$ cat src/rtl/cruise_pkg.sv
// cruise_pkg: shared ALU mode codes, FSM/phase encodings and default limits for the cruise controller.
package cruise_pkg;
    localparam logic [1:0] MODE_INC  = 2'd0;
    localparam logic [1:0] MODE_DEC  = 2'd1;
    localparam logic [1:0] MODE_PASS = 2'd2;
    localparam logic [1:0] MODE_CMP  = 2'd3;
    localparam int DEF_MIN_CRUISE = 45;
    localparam int DEF_MAX_SPEED  = 200;
    typedef enum logic [1:0] {ST_OFF = 2'd0, ST_CRUISE = 2'd1, ST_ACCEL = 2'd2} state_t;
    typedef enum logic [1:0] {PH_IDLE = 2'd0, PH_CMP = 2'd1, PH_UPD = 2'd2} phase_t;
    function automatic logic [7:0] clamp_speed(input logic [7:0] v, input logic [7:0] max_v);
        return (v > max_v) ? max_v : v;
    endfunction
endpackage

$ cat src/rtl/cruise_controller_tick_gen.sv
// tick_gen: free-running modulo-TICK_DIV counter; tick is high in the last count of each period.
module tick_gen #(
    parameter int TICK_DIV = 4
) (
    input  logic clk,
    input  logic reset,
    output logic tick
);
    localparam int CW = $clog2(TICK_DIV);
    localparam logic [CW-1:0] LAST = CW'(TICK_DIV - 1);
    logic [CW-1:0] cnt_q, cnt_d;
    always_comb cnt_d = (cnt_q == LAST) ? '0 : cnt_q + 1'b1;
    always_ff @(posedge clk)
        if (reset) cnt_q <= '0;
        else       cnt_q <= cnt_d;
    assign tick = (cnt_q == LAST);
endmodule

$ cat src/rtl/cruise_controller.sv
// cruise_controller: owns speed/set-point registers and sequences the external ALU
// through a CMP then UPD cycle after every speed tick.
module cruise_controller import cruise_pkg::*; #(
    parameter int TICK_DIV   = 4,
    parameter int MIN_CRUISE = DEF_MIN_CRUISE,
    parameter int MAX_SPEED  = DEF_MAX_SPEED
) (
    input  logic       clk,
    input  logic       reset,
    input  logic       cruise_on,
    input  logic       cruise_off,
    input  logic       accel,
    input  logic       brake,
    input  logic       speed_load,
    input  logic [7:0] speed_in,
    input  logic [7:0] alu_result,
    input  logic       alu_g,
    input  logic       alu_eq,
    input  logic       alu_l,
    output logic [1:0] alu_mode,
    output logic [7:0] alu_current,
    output logic [7:0] alu_default,
    output logic [7:0] speed,
    output logic [7:0] set_speed,
    output logic       cruise_active,
    output logic [1:0] state
);
    localparam logic [7:0] MIN_C = 8'(MIN_CRUISE);
    localparam logic [7:0] MAX_S = 8'(MAX_SPEED);

    logic       tick, stop;
    state_t     state_q, state_d;
    phase_t     phase_q, phase_d;
    logic [1:0] mode_q, mode_d, want_mode, upd_mode;
    logic [7:0] speed_q, speed_d, set_speed_q, set_speed_d;
    logic       active_q, active_d;

    tick_gen #(.TICK_DIV(TICK_DIV)) u_tick (.clk(clk), .reset(reset), .tick(tick));

    always_ff @(posedge clk)
        if (reset) begin
            state_q     <= ST_OFF;
            phase_q     <= PH_IDLE;
            mode_q      <= MODE_PASS;
            speed_q     <= '0;
            set_speed_q <= '0;
            active_q    <= 1'b0;
        end else begin
            state_q     <= state_d;
            phase_q     <= phase_d;
            mode_q      <= mode_d;
            speed_q     <= speed_d;
            set_speed_q <= set_speed_d;
            active_q    <= active_d;
        end

    always_comb begin
        stop = brake | cruise_off;
        case (state_q)
            ST_OFF:    state_d = (cruise_on && !stop && speed_q >= MIN_C) ? ST_CRUISE : ST_OFF;
            ST_CRUISE: state_d = stop ? ST_OFF : accel ? ST_ACCEL : ST_CRUISE;
            ST_ACCEL:  state_d = stop ? ST_OFF : accel ? ST_ACCEL : ST_CRUISE;
            default:   state_d = ST_OFF;
        endcase
    end

    // The UPD mode is chosen during CMP (flags valid, next state known) and registered.
    always_comb begin
        phase_d = tick ? PH_CMP : (phase_q == PH_CMP) ? PH_UPD : PH_IDLE;
        speed_d = speed_load ? clamp_speed(speed_in, MAX_S) : (phase_q == PH_UPD) ? alu_result : speed_q;
        set_speed_d = (state_d == ST_CRUISE && state_q != ST_CRUISE) ? speed_q :
                      (state_q == ST_ACCEL && state_d == ST_ACCEL && phase_q == PH_UPD) ? speed_d :
                      set_speed_q;
        want_mode = (state_d == ST_ACCEL) ? MODE_INC :
                    (state_d == ST_CRUISE) ? (alu_eq ? MODE_PASS : alu_g ? MODE_DEC : alu_l ? MODE_INC : MODE_PASS) :
                    (accel ? MODE_INC : MODE_DEC);
        upd_mode = ((want_mode == MODE_INC && speed_d == MAX_S) ||
                    (want_mode == MODE_DEC && speed_d == 8'd0)) ? MODE_PASS : want_mode;
        mode_d = (phase_d == PH_CMP) ? MODE_CMP : (phase_d == PH_UPD) ? upd_mode : MODE_PASS;
        active_d = (state_d != ST_OFF);
    end

    assign alu_mode      = mode_q;
    assign alu_current   = speed_q;
    assign alu_default   = set_speed_q;
    assign speed         = speed_q;
    assign set_speed     = set_speed_q;
    assign cruise_active = active_q;
    assign state         = state_q;
endmodule

$ cat config.mk
export PLATFORM = asap7
export DESIGN_NAME = cruise_controller
export DESIGN_NICKNAME = d
export VERILOG_FILES = /design/src/rtl/cruise_pkg.sv /design/src/rtl/cruise_controller_tick_gen.sv /design/src/rtl/cruise_controller.sv
export SDC_FILE = /design/constraint.sdc
export NUM_CORES = 1
export LEC_CHECK = 0
export BUFFER_PORTS_ARGS = -buffer_cell BUFx2_ASAP7_75t_R
export CELL_PAD_IN_SITES_DETAIL_PLACEMENT = 0
export CELL_PAD_IN_SITES_GLOBAL_PLACEMENT = 2
export CORE_MARGIN = 1
export CORE_UTILIZATION = 34
export CORNER = TC
export DETAILED_ROUTE_END_ITERATION = 6
export GPL_TIMING_DRIVEN = 0
export PLACE_DENSITY_LB_ADDON = 0.05
export SYNTH_ARGS = -nofsm -noshare
export SYNTH_HDL_FRONTEND = slang
export SYNTH_SLANG_ARGS = --single-unit
$ cat constraint.sdc
# times in ps, capacitances in fF
create_clock -name clk -period 765 [get_ports clk]
set_clock_uncertainty 15 [all_clocks]
set_input_delay 0 -clock clk [delete_from_list [all_inputs] [get_ports clk]]
set_output_delay 0 -clock clk [all_outputs]
set_load 1 [all_outputs]
# ---- Word-level counts from Yosys, hierarchy flattened
# Cells that the tools add are included.
dict set report totals {
  reg_bits 25
  latchBits 0
  mem_bits_rw 0
  romBits 0
  in_bits 26
  output_inout_bits 37
  elab_cells 62
  memories 0
}
dict set report classes {
  add_sub_neg 1
  n_mul 0
  div 0
  magnitude_cmp 2
  n_eq_ne 12
  shifts 0
  muxes 20
  bitwise_logic 2
  n_reduce_logical 17
}
# cell count
set op_table {}
lappend op_table {{$mux W8} 5}
lappend op_table {{$mux W2} 9}
lappend op_table {{$eq A2 B1 Y1 const B} 5}
lappend op_table {{$eq A2 B2 Y1 const B} 5}
lappend op_table {{$eq A8 B8 Y1 const B} 1}
lappend op_table {{$ge A8 B6 Y1 const B} 1}
lappend op_table {{$gt A8 B8 Y1 const B} 1}
lappend op_table {{$logic_not A8 Y1} 1}
lappend op_table {{$logic_and A1 B1 Y1} 7}
lappend op_table {{$mux W1} 5}
lappend op_table {{$logic_not A2 Y1} 2}
lappend op_table {{$pmux W2 S2} 1}
lappend op_table {{$reduce_bool A2 Y1} 2}
lappend op_table {{$reduce_or A2 Y1} 2}
lappend op_table {{$reduce_or A4 Y1} 1}
lappend op_table {{$add A2 B1 Y2 const B} 1}
lappend op_table {{$ne A2 B1 Y1 const B} 1}
lappend op_table {{$logic_not A1 Y1} 1}
lappend op_table {{$logic_or A1 B1 Y1} 1}
lappend op_table {{$not A1 Y1} 1}
lappend op_table {{$or A1 B1 Y1} 1}

# ---- Logic depth before layout (Yosys ltp)
# Gate-level depths: netlist (run 1).
dict set report depth {
  ltp_word 15
  mapped_depth 9
  depth_no_buf 6
}

# ---- Modules after synthesis
# A second synthesis (run 1) with hierarchy kept.
dict set report hier_totals {
  cells_unflattened 198
  area_unflattened_um2 23.926
}
# module n_inst cells_each area_per_inst_um2 seq_area_each_um2
set by_module_without_submodules {}
lappend by_module_without_submodules {cruise_controller 1 191 22.803 6.707}
lappend by_module_without_submodules {tick_gen 1 7 1.123 0.583}

# ---- Least setup slack after synthesis (run 1)
# OpenSTA, ideal clock, no wires.
dict set report synth_path {
  path_type {register to register}
  start {register state_q[0] (netlist: state[0])}
  end {register mode_q[1] (netlist: alu_mode[1])}
  setup_ps 20.3
  arrival_time_ps 241.7
  t_required_ps 729.7
  slack_ps 488.0
  stages_incl_launch_ff 7
  n_path_buf 0
  synth_period_minus_slack_ps 277.0
  cell_sequence {DFFHQNx1 XOR2x2 AOI22x1 AO22x1 AND5x1 AO21x1 AO221x2}
}
dict set report synth_between {
  elab_chain_cells 10
  elab_cells_between_ends 15
  classes_between {eq/ne: 5; mux: 3; reduce/logical: 7}
}
# item line_no
set synth_rtl {}
lappend synth_rtl {{from (decl)} cruise_controller.sv:32} ;# state_t state_q, state_d;
lappend synth_rtl {{from (signal assigned)} cruise_controller.sv:49} ;# state_q <= state_d;
lappend synth_rtl {{$eq A2 B2 Y1 or $eq A2 B1 Y1 (tied branches)} cruise_controller.sv:59} ;# case (state_q)
lappend synth_rtl {{$reduce_or A2 Y1 (no line)} --}
lappend synth_rtl {{$pmux W2 S2 (*)} cruise_controller.sv:59}
lappend synth_rtl {{$eq A2 B1 Y1} cruise_controller.sv:75} ;# (state_d == ST_CRUISE) ? (alu_eq ? MODE_PASS : alu_g ? MODE_DEC : alu_l ? MODE_INC : MODE_PASS) :
lappend synth_rtl {{$mux W2} cruise_controller.sv:75}
lappend synth_rtl {{$mux W2 (*)} cruise_controller.sv:74} ;# want_mode = (state_d == ST_ACCEL) ? MODE_INC :
lappend synth_rtl {{$eq A2 B1 Y1 or $logic_not A2 Y1 (tied branches)} {cruise_controller.sv:78, cruise_controller.sv:77}}
lappend synth_rtl {{$logic_and A1 B1 Y1, on equally long branches} {cruise_controller.sv:78, cruise_controller.sv:77}}
lappend synth_rtl {{$logic_or A1 B1 Y1} cruise_controller.sv:77} ;# upd_mode = ((want_mode == MODE_INC && speed_d == MAX_S) ||
lappend synth_rtl {{$reduce_or A4 Y1 (no line)} --}
lappend synth_rtl {{to (signal assigned)} cruise_controller.sv:51} ;# mode_q <= mode_d;
lappend synth_rtl {{to (decl)} cruise_controller.sv:34} ;# logic [1:0] mode_q, mode_d, want_mode, upd_mode;
# Every way passes the cells marked *; elsewhere a longest branch is shown, timed or not.
# A chain may end at the register's enable or synchronous reset.

# ---- Final worst setup path (run 1)
dict set report layout_path {
  start {register phase_q[0]}
  end {register mode_q[1] (netlist: alu_mode[1])}
}
dict set report layout_between {
  elab_chain_cells 7
  elab_cells_between_ends 15
  classes_between {eq/ne: 5; mux: 4; bitwise: 1; reduce/logical: 5}
}
# item line_no
set layout_rtl {}
lappend layout_rtl {{from (decl)} cruise_controller.sv:33} ;# phase_t phase_q, phase_d;
lappend layout_rtl {{from (signal assigned)} cruise_controller.sv:50} ;# phase_q <= phase_d;
lappend layout_rtl {{$eq A2 B2 Y1} cruise_controller.sv:70} ;# speed_d = speed_load ? clamp_speed(speed_in, MAX_S) : (phase_q == PH_UPD) ? alu_result : speed_q;
lappend layout_rtl {{$mux W8 (2 in a row)} cruise_controller.sv:70}
lappend layout_rtl {{$eq A8 B8 Y1 or $logic_not A8 Y1 (tied branches)} {cruise_controller.sv:77, cruise_controller.sv:78}}
lappend layout_rtl {{$logic_and A1 B1 Y1, on equally long branches} {cruise_controller.sv:77, cruise_controller.sv:78}}
lappend layout_rtl {{$logic_or A1 B1 Y1} cruise_controller.sv:77}
lappend layout_rtl {{$reduce_or A4 Y1 (no line) (*)} --}
# Marked as above.

==> impl_results.md, run 1 <==
* Maximum vdd ir drop at 603 µV
* Element type at the critical path start: flop
* Area taken by multi-input logic gates at 14.5 µm²
* Routability cong. at 0.548
* Most frequent cells in the layout: BUFx2_ASAP7_75t_R, INVx1_ASAP7_75t_R, DFFHQNx1_ASAP7_75t_R, NOR2x1_ASAP7_75t_R
* Final ANT Viol Nets at 0
* DRC violations left at 0
* Number of max-slew violations in the final report at 0
* Min-delay worst type: input pin to flop
* Wire length after detailed routing at 568 µm
* Final global-route overflow total at 0
* First-pass GRT wire length at 900 µm
* Total iterations of the first detailed-routing run at 3
* Vias after detailed routing at 2107
* Level count of the clock H-tree at 1
* FP Rows at 31
* Detail-routed net length per standard cell at 1.54 µm
* Kind of end point of the critical path: flop
* Slew at the pin with the worst max-slew slack at 59.1 ps
* Iteration-0 DRC count of the detailed router at 22
* GR Layer Usage M4 at 2.31%
* Post-route fraction of the period consumed by the critical path at 42.1%
* Synth Warn # at 1
* Wire length on M3 at 258 µm
* Share of synthesized area occupied by flip-flops and latches at 28.3%
* Flip-flop and latch area at 7.29 µm²
* TritonCTS sink count at 25
* M3 capacity usage during global routing at 11.9%
* Maxcap violations at 0
* Post-Synthesis Mean Instance Area at 0.121 µm²
* Cts-stage hold buffer count at 26
* Final setup fails at 0
* CTS resizes at 0
* Skew-Pair Late Insertion Delay at 50 ps
* I/O pin cnt at 63
* Arrival time worst endpoint at 350 ps
* Number of hold-slack violations in the final timing report at 0
* Wire length on M2 at 229 µm
* Rel. slew slack at 81.5%
* Unrepaired setup endpoints after global routing: no
* Maximum number of pins on one net before global-route repair at 14
* Floorplan die area at 115 µm²
* Status: complete, no violations
* Clock tree from TritonCTS: built
* Setup TNS at 0 ps
* Total power divided by cell area at 2460 nW/µm²
* HPWL after DPL at 475 µm
* Routed length on M4 at 52 µm
* Nets in the synthesized netlist at 239
* Starting Density at 35.6%
* Most utilized layer in the global route result: M2
* Clock input transition at the sequential cells of the worst setup and hold paths at 43 ps
* Clock tree root buffer cell: BUFx2_ASAP7_75t_R
* Worst Hold Path Cells at 6
* R2r worst-path depth at 7
* Most common cell after layout, fill and taps aside: BUFx2_ASAP7_75t_R
* Worst Path Required at 793 ps
* Buffer depth of the longest clock path at 2
* Time the worst path needs with I/O delays and setup at 322 ps
* Count of state elements after synthesis at 25
* Post-synthesis instance total at 213
* GRT Total Usage at 6.17%
* Number of global-route vias before repair at 1994
* Fraction of layout cells with a size suffix above 1 at 55.9%
* M2 track demand over resource in global routing at 13.6%
* Area overhead of the layout relative to synthesis at 33.3%
* Final layout net count at 333
* Chip width at 10.7 µm
* ANT cells at 0
* Number of buffers added by the clock tree synthesis step at 3
* Start-to-end type of the worst setup path: flop to flop
* Library cells used by synthesis at 33
* Placeable core area at 72.3 µm²
* Worst-path maximum fanout at 8
* Post-detailed-route via-to-cell ratio at 5.73
* Overall die height at 10.7 µm
* Max Clk Rate at 3.10 GHz
* Fillers at 427
* Total leakage power at 33.6 nW
* Reg2reg setup slack at 443 ps
* Design Power at 0.0847 mW
* Netlist area before placement at 25.8 µm²
* Total setup buffers inserted after CTS at 0
* # port buffers at 62
[registers in the layout (all words and copies together) (netlist names)]
signal         count
phase_q            2
state              2
cruise_active      1
alu_mode           2
alu_current        8
alu_default        8
u_tick.cnt_q       2
[metrics by stage]
| stage | instances | utilization [%] | area, µm² | hold slack [ps] | setup slack (ps) |
|---|---|---|---|---|---|
| 2_1_floorplan | 213 | - | 25.8 | -17.6 | 488 |
| 6_report | 368 | 47.5 | 34.4 | 0.517 | 443 |
| 5_1_grt | 368 | 47.5 | 34.4 | 0.809 | 433 |
| 3_3_place_gp | 337 | 44.4 | 32.1 | 15.5 | 455 |
| 3_5_place_dp | 337 | 44.4 | 32.1 | 15.3 | 458 |
| 4_1_cts | 367 | 47.4 | 34.3 | 0.0544 | 442 |
[metal layers]
layer	vias to the layer above	part of all wire [%]
M1	892	-
M2	1059	40
M3	122	45
M4	34	9.2
M5	0	4.8
M6	0	0
M7	-	0
[worst max-delay path, stage by stage, from the launching register on]
cell and delay (ps):
DFFHQNx1_ASAP7_75t_R 80, INVx1_ASAP7_75t_R 39, OR3x1_ASAP7_75t_R 36, AO32x1_ASAP7_75t_R 41, NOR2x1_ASAP7_75t_R 14, AND4x1_ASAP7_75t_R 39
AO221x2_ASAP7_75t_R 31, BUFx2_ASAP7_75t_R 18
[report_power, final]
part           switching (mW)  internal [mW]  leakage, nW
Clock                  0.0113        0.00536        0.273
Sequential            0.00195         0.0405         5.55
Combinational          0.0112         0.0143         27.8
[path summary, 6_finish.rpt]
check	start	endpoint
max	phase_q[0]	alu_mode[1]
min	alu_eq	alu_mode[0]
max reg2reg	phase_q[0]	alu_mode[1]
min reg2reg	u_tick.cnt_q[0]	u_tick.cnt_q[0]
[final cells by class]
class | count | share of cell area, %
plain buffers | 25 | 7.25
multi-input cells | 130 | 42.1
well taps | 62 | 5.26
inverters | 33 | 4.41
clock buffers | 4 | 0.849
flip-flops and latches | 25 | 21.2
repair buffers | 89 | 18.9
[synthesized netlist by cell type]
cell,n,area [µm²]
XOR2x2_ASAP7_75t_R,2,0.321
AOI21x1_ASAP7_75t_R,2,0.233
AOI22x1_ASAP7_75t_R,1,0.146
INVx5_ASAP7_75t_R,1,0.102
AND5x1_ASAP7_75t_R,1,0.117
DFFHQNx1_ASAP7_75t_R,25,7.29
AND3x1_ASAP7_75t_R,7,0.612
OR4x1_ASAP7_75t_R,1,0.102
NOR2x1_ASAP7_75t_R,16,1.40
OA21x2_ASAP7_75t_R,9,0.919
NOR3x1_ASAP7_75t_R,2,0.321
BUFx2_ASAP7_75t_R,19,1.39
NAND2x2_ASAP7_75t_R,1,0.146
BUFx6f_ASAP7_75t_R,4,0.583
AO221x2_ASAP7_75t_R,1,0.160
OA31x2_ASAP7_75t_R,4,0.875
INVx1_ASAP7_75t_R,31,1.36
OA211x2_ASAP7_75t_R,14,1.63
AO21x1_ASAP7_75t_R,14,1.22
INVx2_ASAP7_75t_R,1,0.0583
NAND3x1_ASAP7_75t_R,1,0.160
BUFx12f_ASAP7_75t_R,2,0.525
OR3x1_ASAP7_75t_R,8,0.700
AO211x2_ASAP7_75t_R,3,0.700
AOI211x1_ASAP7_75t_R,4,0.700
AND2x2_ASAP7_75t_R,14,1.22
NOR2x2_ASAP7_75t_R,1,0.146
AO32x1_ASAP7_75t_R,2,0.233
AND4x1_ASAP7_75t_R,4,0.408
AO22x1_ASAP7_75t_R,1,0.131
NAND2x1_ASAP7_75t_R,12,1.05
OAI21x1_ASAP7_75t_R,3,0.350
AO31x2_ASAP7_75t_R,2,0.467
[cells by family (layout without fill, tap and decap cells)]
family | after synthesis | in the layout | synth area share [%]
buffers and inverters | 58 | 151 | 15.6
flip-flops | 25 | 25 | 28.3
AO/OA/AOI/OAI | 60 | 60 | 30.1
AND/OR/NAND/NOR | 68 | 68 | 24.8
XOR/XNOR | 2 | 2 | 1.24
(Power assumes the default switching activity.)
==> inputs of run 2 (changes only) <==
--- a/config.mk
+++ b/config.mk
@@ -9,7 +9,7 @@
 export CELL_PAD_IN_SITES_DETAIL_PLACEMENT = 0
 export CELL_PAD_IN_SITES_GLOBAL_PLACEMENT = 2
 export CORE_MARGIN = 1
-export CORE_UTILIZATION = 34
+export CORE_UTILIZATION = 32
 export CORNER = TC
 export DETAILED_ROUTE_END_ITERATION = 6
 export GPL_TIMING_DRIVEN = 0
==> constraint.sdc (replaced) <==
# times in ps, capacitances in fF
create_clock -name clk -period 300 [get_ports clk]
set_clock_uncertainty 15 [all_clocks]
set_input_delay 0 -clock clk [delete_from_list [all_inputs] [get_ports clk]]
set_output_delay 0 -clock clk [all_outputs]
set_load 1 [all_outputs]
==> impl_results.md, run 2 (synthesis gave the netlist of run 1 again) <==
* FP Rows at 32
* Vias after detailed routing at 2179
* Clock tree from TritonCTS: built
* Post-route fraction of the period consumed by the critical path at 96.4%
* Most common cell after layout, fill and taps aside: BUFx2_ASAP7_75t_R
* HPWL after DPL at 494 µm
* Worst Path Required at 330 ps
* Clock tree root buffer cell: BUFx2_ASAP7_75t_R
* Placeable core area at 77.0 µm²
* Min-delay worst type: input pin to flop
* Hold endpoint: alu_current[1]
* Post-detailed-route via-to-cell ratio at 5.78
* Maximum vdd ir drop at 1660 µV
* Rel. slew slack at 80.7%
* Unrepaired setup endpoints after global routing: no
* Non-Filler Cell Area, Final at 35.1 µm²
* Combined buffer and inverter count along the critical path at 1
* Start-to-end type of the worst setup path: flop to flop
* Slowest stage cell on the critical path: DFFHQNx2_ASAP7_75t_R
* Reg-to-reg critical path endpoint: alu_mode[1]
* Reg2reg setup slack at 11 ps
* TritonCTS sink count at 25
* Number of global-route vias before repair at 2095
* Final global-route overflow total at 0
* Total iterations of the first detailed-routing run at 2
* Final layout net count at 340
* Wire length after detailed routing at 611 µm
* Maximum number of pins on one net before global-route repair at 15
* Clock input transition at the sequential cells of the worst setup and hold paths at 45 ps
* Buffer depth of the longest clock path at 2
* # port buffers at 62
* Starting Density at 33.5%
* Cell-by-cell listing of the critical path: BUFx2 -> AO21x1 -> AO32x1 -> NOR2x1 -> AND4x1 -> AO221x2
* Status: complete, no violations
* ANT cells at 0
* Max Clk Rate at 3.46 GHz
* DRC violations left at 0
* Total power divided by cell area at 6570 nW/µm²
* Floorplan die area at 120 µm²
* First-pass GRT wire length at 972 µm
* Area overhead of the layout relative to synthesis at 36.3%
* Number of buffers added by the clock tree synthesis step at 3
* I/O pin cnt at 63
* Final setup fails at 0
* Total leakage power at 34.7 nW
* GRT Total Usage at 6.24%
* Slew at the pin with the worst max-slew slack at 61.6 ps
* Routability cong. at 0.546
* Worst Hold Path Cells at 5
* Critical path's top delay family: compound AO/OA/AOI/OAI gates
* Iteration-0 DRC count of the detailed router at 37
* Maximum cell stage delay along the critical path at 77 ps
* Kind of end point of the critical path: flop
* Number of max-slew violations in the final report at 0
* Final ANT Viol Nets at 0
* R2r worst-path depth at 6
* Post-Place Cell Area at 32.2 µm²
* Number of hold-slack violations in the final timing report at 0
* Most frequent cells in the layout: BUFx2_ASAP7_75t_R, INVx1_ASAP7_75t_R, DFFHQNx1_ASAP7_75t_R, NOR2x1_ASAP7_75t_R
* Detail-routed net length per standard cell at 1.62 µm
* Chip width at 11.0 µm
* Arrival time worst endpoint at 319 ps
* Worst-path maximum fanout at 10
* Worst Hold Launch: reset
* Element type at the critical path start: flop
* Overall die height at 11.0 µm
* Level count of the clock H-tree at 1
* Time the worst path needs with I/O delays and setup at 289 ps
* Maxcap violations at 0
* Fraction of layout cells with a size suffix above 1 at 57.8%
* Setup TNS at 0 ps
* Launching point of the worst reg2reg path: phase_q[0]
* Skew-Pair Late Insertion Delay at 52 ps
-- run 2: cell types whose count changed in the layout (fill, tap and decap cells not counted) --
cell,delta
BUFx10_ASAP7_75t_R,+1
INVx1_ASAP7_75t_R,-1
BUFx2_ASAP7_75t_R,+4
INVx2_ASAP7_75t_R,+1
DFFHQNx2_ASAP7_75t_R,+2
BUFx3_ASAP7_75t_R,+2
DFFHQNx1_ASAP7_75t_R,-2
-- run 2: worst max-delay path by stage --
| stage | from | to | cells after the start |
|---|---|---|---|
| floorplan | state[0] | alu_mode[1] | 6 |
| global placement | phase_q[0] | alu_mode[1] | 6 |
| detailed placement | phase_q[0] | alu_mode[1] | 6 |
| CTS | phase_q[0] | alu_mode[1] | 6 |
| global route | phase_q[0] | alu_mode[1] | 6 |
| finish | phase_q[0] | alu_mode[1] | 6 |
-- run 2: final cells by class --
cell class | instances | area [µm²]
multi-input cells | 130 | 14.5
inverters | 33 | 1.53
flip-flops and latches | 25 | 7.32
repair buffers | 96 | 7.03
well taps | 64 | 1.87
fillers | 466 | 41.8
plain buffers | 25 | 2.49
clock buffers | 4 | 0.423
-- run 2: stage by stage --
step	total power, mW	instances	hold slack (ps)	util [%]	worst slack [ps]
after global routing	0.239	377	0.805	45.6	1.74
after floorplan	0.152	213	-17.6	-	23.0
after CTS	0.232	376	0.161	45.5	8.34
after global placement	0.173	339	15.8	41.8	-12.8
after detailed placement	0.173	339	15.8	41.8	-10.8
final	0.231	377	0.0517	45.6	10.7
-- run 2: per-layer routing --
layer	track usage, %	up-vias	wire length [µm]
M7	0	-	0
M6	0	0	0
M5	2.67	0	34
M4	2.05	36	42
M3	12.0	109	273
M2	13.7	1128	261
M1	-	906	-
-- run 2: worst min-delay path: cells and delay by family --
kind,cells,cell delay [ps]
buf+inv,4,73
simple gates,1,14
-- run 2: repair_timing --
item,4_1_cts,5_1_grt
setup buffers,2,0
hold buffers,31,1
endpoints found under the setup margin,1,1
gates resized for setup,2,1
endpoints found under the hold margin,15,1
-- run 2: where the power goes --
part | leakage (nW) | switching, mW | internal (mW)
sequential | 5.66 | 0.00492 | 0.103
clock | 0.512 | 0.0312 | 0.0244
combinational | 28.5 | 0.0295 | 0.0376
==> inputs of run 3 (changes only) <==
--- a/config.mk
+++ b/config.mk
@@ -5,11 +5,12 @@
 export SDC_FILE = /design/constraint.sdc
 export NUM_CORES = 1
 export LEC_CHECK = 0
+export ABC_AREA = 1
 export BUFFER_PORTS_ARGS = -buffer_cell BUFx2_ASAP7_75t_R
 export CELL_PAD_IN_SITES_DETAIL_PLACEMENT = 0
 export CELL_PAD_IN_SITES_GLOBAL_PLACEMENT = 2
 export CORE_MARGIN = 1
-export CORE_UTILIZATION = 32
+export CORE_UTILIZATION = 31
 export CORNER = TC
 export DETAILED_ROUTE_END_ITERATION = 6
 export GPL_TIMING_DRIVEN = 0
==> constraint.sdc (replaced) <==
# times in ps, capacitances in fF
create_clock -name clk -period 270 [get_ports clk]
set_clock_uncertainty 15 [all_clocks]
set_input_delay 0 -clock clk [delete_from_list [all_inputs] [get_ports clk]]
set_output_delay 0 -clock clk [all_outputs]
set_load 1 [all_outputs]
==> impl_results.md, run 3 <==
* Chip width at 11.0 µm
* Combinational group share of total power at 34.9%
* Vias after detailed routing at 2140
* Area taken by multi-input logic gates at 14.5 µm²
* Uppermost signal routing layer after detailed routing: M5
* Final layout net count at 382
* Synth Warn # at 1
* Number of max-slew violations in the final report at 0
* Most numerous cell in the Yosys netlist: INVx1_ASAP7_75t_R
* Placed insts at 348
* Clock input transition at the sequential cells of the worst setup and hold paths at 45 ps
* Nets in the synthesized netlist at 246
* Sequential share of power at 45.9%
* First-pass GRT wire length at 980 µm
* Reg2reg setup slack at -5 ps
* Clock tree from TritonCTS: built
* Fraction of registers with async set or reset after synthesis at 0%
* Starting Density at 31.5%
* Maximum vdd ir drop at 2030 µV
* Total iterations of the first detailed-routing run at 2
* DRC violations left at 0
* Start-to-end type of the worst setup path: flop to flop
* # port buffers at 62
* Area overhead of the layout relative to synthesis at 49.4%
* Buffer depth of the longest clock path at 2
* Wire length after detailed routing at 587 µm
* Leading post-synthesis cells by cell area: DFFHQNx1_ASAP7_75t_R, NOR2x1_ASAP7_75t_R, AOI21x1_ASAP7_75t_R, INVx1_ASAP7_75t_R, NAND2x1_ASAP7_75t_R
* Routed length on M4 at 45 µm
* Slowest stage cell on the critical path: DFFHQNx2_ASAP7_75t_R
* Share of the synthesized area in the top cell type at 29.0%
* Share of synthesized area occupied by flip-flops and latches at 29.0%
* Wire length on M3 at 266 µm
* Number of buffers added by the clock tree synthesis step at 3
* Final ANT Viol Nets at 0
* Element type at the critical path start: flop
* Flip-flop and latch area at 7.32 µm²
* Maximum cell stage delay along the critical path at 80 ps
* TritonCTS sink count at 25
* Routability cong. at 0.511
* Count of non-filler cells in the finished layout at 421
* Slack of the critical path at -4.95 ps
* Proportion of total power due to net switching at 31.7%
* Floorplan die area at 121 µm²
* Fraction of layout cells with a size suffix above 1 at 54.6%
* Maxcap violations at 0
* Primary flip-flop cell chosen by synthesis mapping: DFFHQNx1_ASAP7_75t_R
* Worst Path Required at 298 ps
* Library cell occupying the most area in the post-synthesis netlist: DFFHQNx1_ASAP7_75t_R
* Internal portion of total power at 0.178 mW
* Failing checks: negative setup slack
* Share of the core filled with cells in the final layout at 47.1%
* Max Clk Rate at 3.64 GHz
* GRT Total Usage at 6.23%
* Kind of end point of the critical path: flop
* Count of state elements after synthesis at 25
* List of most frequent post-synthesis cells: INVx1_ASAP7_75t_R, NOR2x1_ASAP7_75t_R, DFFHQNx1_ASAP7_75t_R
* Min-delay worst type: input pin to flop
* Arrival time worst endpoint at 303 ps
* Cell-by-cell listing of the critical path: BUFx3 -> NOR2x2 -> NAND2x1 -> AOI21x1 -> AOI21x1 -> NAND3x1 -> INVx2 -> AND2x2 -> OAI21x1
* Post-Synthesis Mean Instance Area at 0.114 µm²
* Placeable core area at 79.9 µm²
* Netlist area before placement at 25.2 µm²
* Iteration-0 DRC count of the detailed router at 11
* Total power divided by cell area at 6910 nW/µm²
* Level count of the clock H-tree at 1
* ANT cells at 0
* Post-detailed-route via-to-cell ratio at 5.08
* Most frequent cells in the layout: BUFx2_ASAP7_75t_R, INVx1_ASAP7_75t_R, NOR2x1_ASAP7_75t_R, AOI21x1_ASAP7_75t_R, DFFHQNx1_ASAP7_75t_R
* Post-route fraction of the period consumed by the critical path at 102%
* Number of hold-slack violations in the final timing report at 0
* Slew at the pin with the worst max-slew slack at 67.2 ps
* Net switching component of the power at 0.0824 mW
* Overall die height at 11.0 µm
* HPWL after DPL at 450 µm
* Clock tree root buffer cell: BUFx2_ASAP7_75t_R
* Clock network power share at 19.2%
* I/O pin cnt at 63
* Worst-path maximum fanout at 4
* FP Rows at 33
* Most common cell after layout, fill and taps aside: BUFx2_ASAP7_75t_R
* Wire length on M2 at 253 µm
* Critical Path Most Common Cell: AOI21x1_ASAP7_75t_R
* Maximum number of pins on one net before global-route repair at 14
* Unrepaired setup endpoints after global routing: yes
* Final global-route overflow total at 0
* Time the worst path needs with I/O delays and setup at 275 ps
* Status: finished, violations left
* Detail-routed net length per standard cell at 1.39 µm
* Total leakage power at 36.0 nW
* Library cells used by synthesis at 24
* Skew-Pair Late Insertion Delay at 52 ps
* Post-synthesis instance total at 220
* Fillers at 472
* Rel. slew slack at 79.0%
* Number of global-route vias before repair at 2143
* Final setup fails at 2
[run 3: cell type report]
type	count	area share, %
inverters	41	5.04
flip-flops and latches	25	19.4
multi-input cells	134	38.4
plain buffers	21	5.08
clock buffers	4	0.775
well taps	66	5.11
repair buffers	130	26.1
[run 3: metrics by stage]
stage / area [µm²] / setup slack [ps] / setup TNS (ps) / total power [mW] / hold WS, ps
floorplan: 25.2 / 4.42 / 0 / 0.173 / -10.0
global placement: 31.6 / -16.4 / -127 / 0.196 / 13.0
detailed placement: 31.6 / -16.0 / -124 / 0.196 / 13.0
CTS: 37.1 / -8.65 / -23.4 / 0.261 / 1.02
global route: 37.6 / -20.6 / -79.2 / 0.270 / 7.13
finish: 37.6 / -4.95 / -9.17 / 0.260 / 1.39
[run 3: what timing repair did]
| item | in CTS | in global routing |
|---|---|---|
| pin swaps | 6 | 7 |
| gates resized for setup | 6 | 5 |
| hold buffers | 56 | 0 |
| gates cloned | 1 | 1 |
| hold endpoints to repair | 23 | 0 |
| setup buffers | 9 | 2 |
| endpoints found under the setup margin | 10 | 11 |
[run 3: cells by family (layout without fill, tap and decap cells)]
logic type      after synthesis  count (layout)  synth area share (%)
flops                        25              25                  29.0
xor+xnor                      1               1                 0.695
simple gates                 80              81                  31.2
buf+inv                      62             196                  15.1
compound gates               52              52                  24.1
[run 3: final timing paths]
path              startpoint               to  depth (start not counted)
max reg2reg       phase_q[1]      alu_mode[0]                          9
min              speed_in[1]   alu_default[1]                          6
max               phase_q[1]      alu_mode[0]                          9
min reg2reg  u_tick.cnt_q[0]  u_tick.cnt_q[0]                          2
[run 3: worst max-delay path: cells and delay by family (launching register included)]
kind	cells	cell delay [ps]
simple gates	4	80
compound gates	3	46
flops	1	80
buf+inv	2	43
[run 3: routing by layer]
layer  global-route usage (%)  vias up
M6                          0        0
M1                          -      937
M5                       1.79        0
M3                       12.1       86
M4                       2.54       32
M2                       13.9     1085
M7                          0        -
[run 3: power groups by stage]
stage                     clock, mW  sequential [mW]  combinational, mW
after floorplan                   0            0.124             0.0492
after global placement            0            0.125             0.0712
after detailed placement          0            0.125             0.0710
after CTS                    0.0515            0.119             0.0898
after global routing         0.0540            0.120             0.0965
final                        0.0498            0.119             0.0908
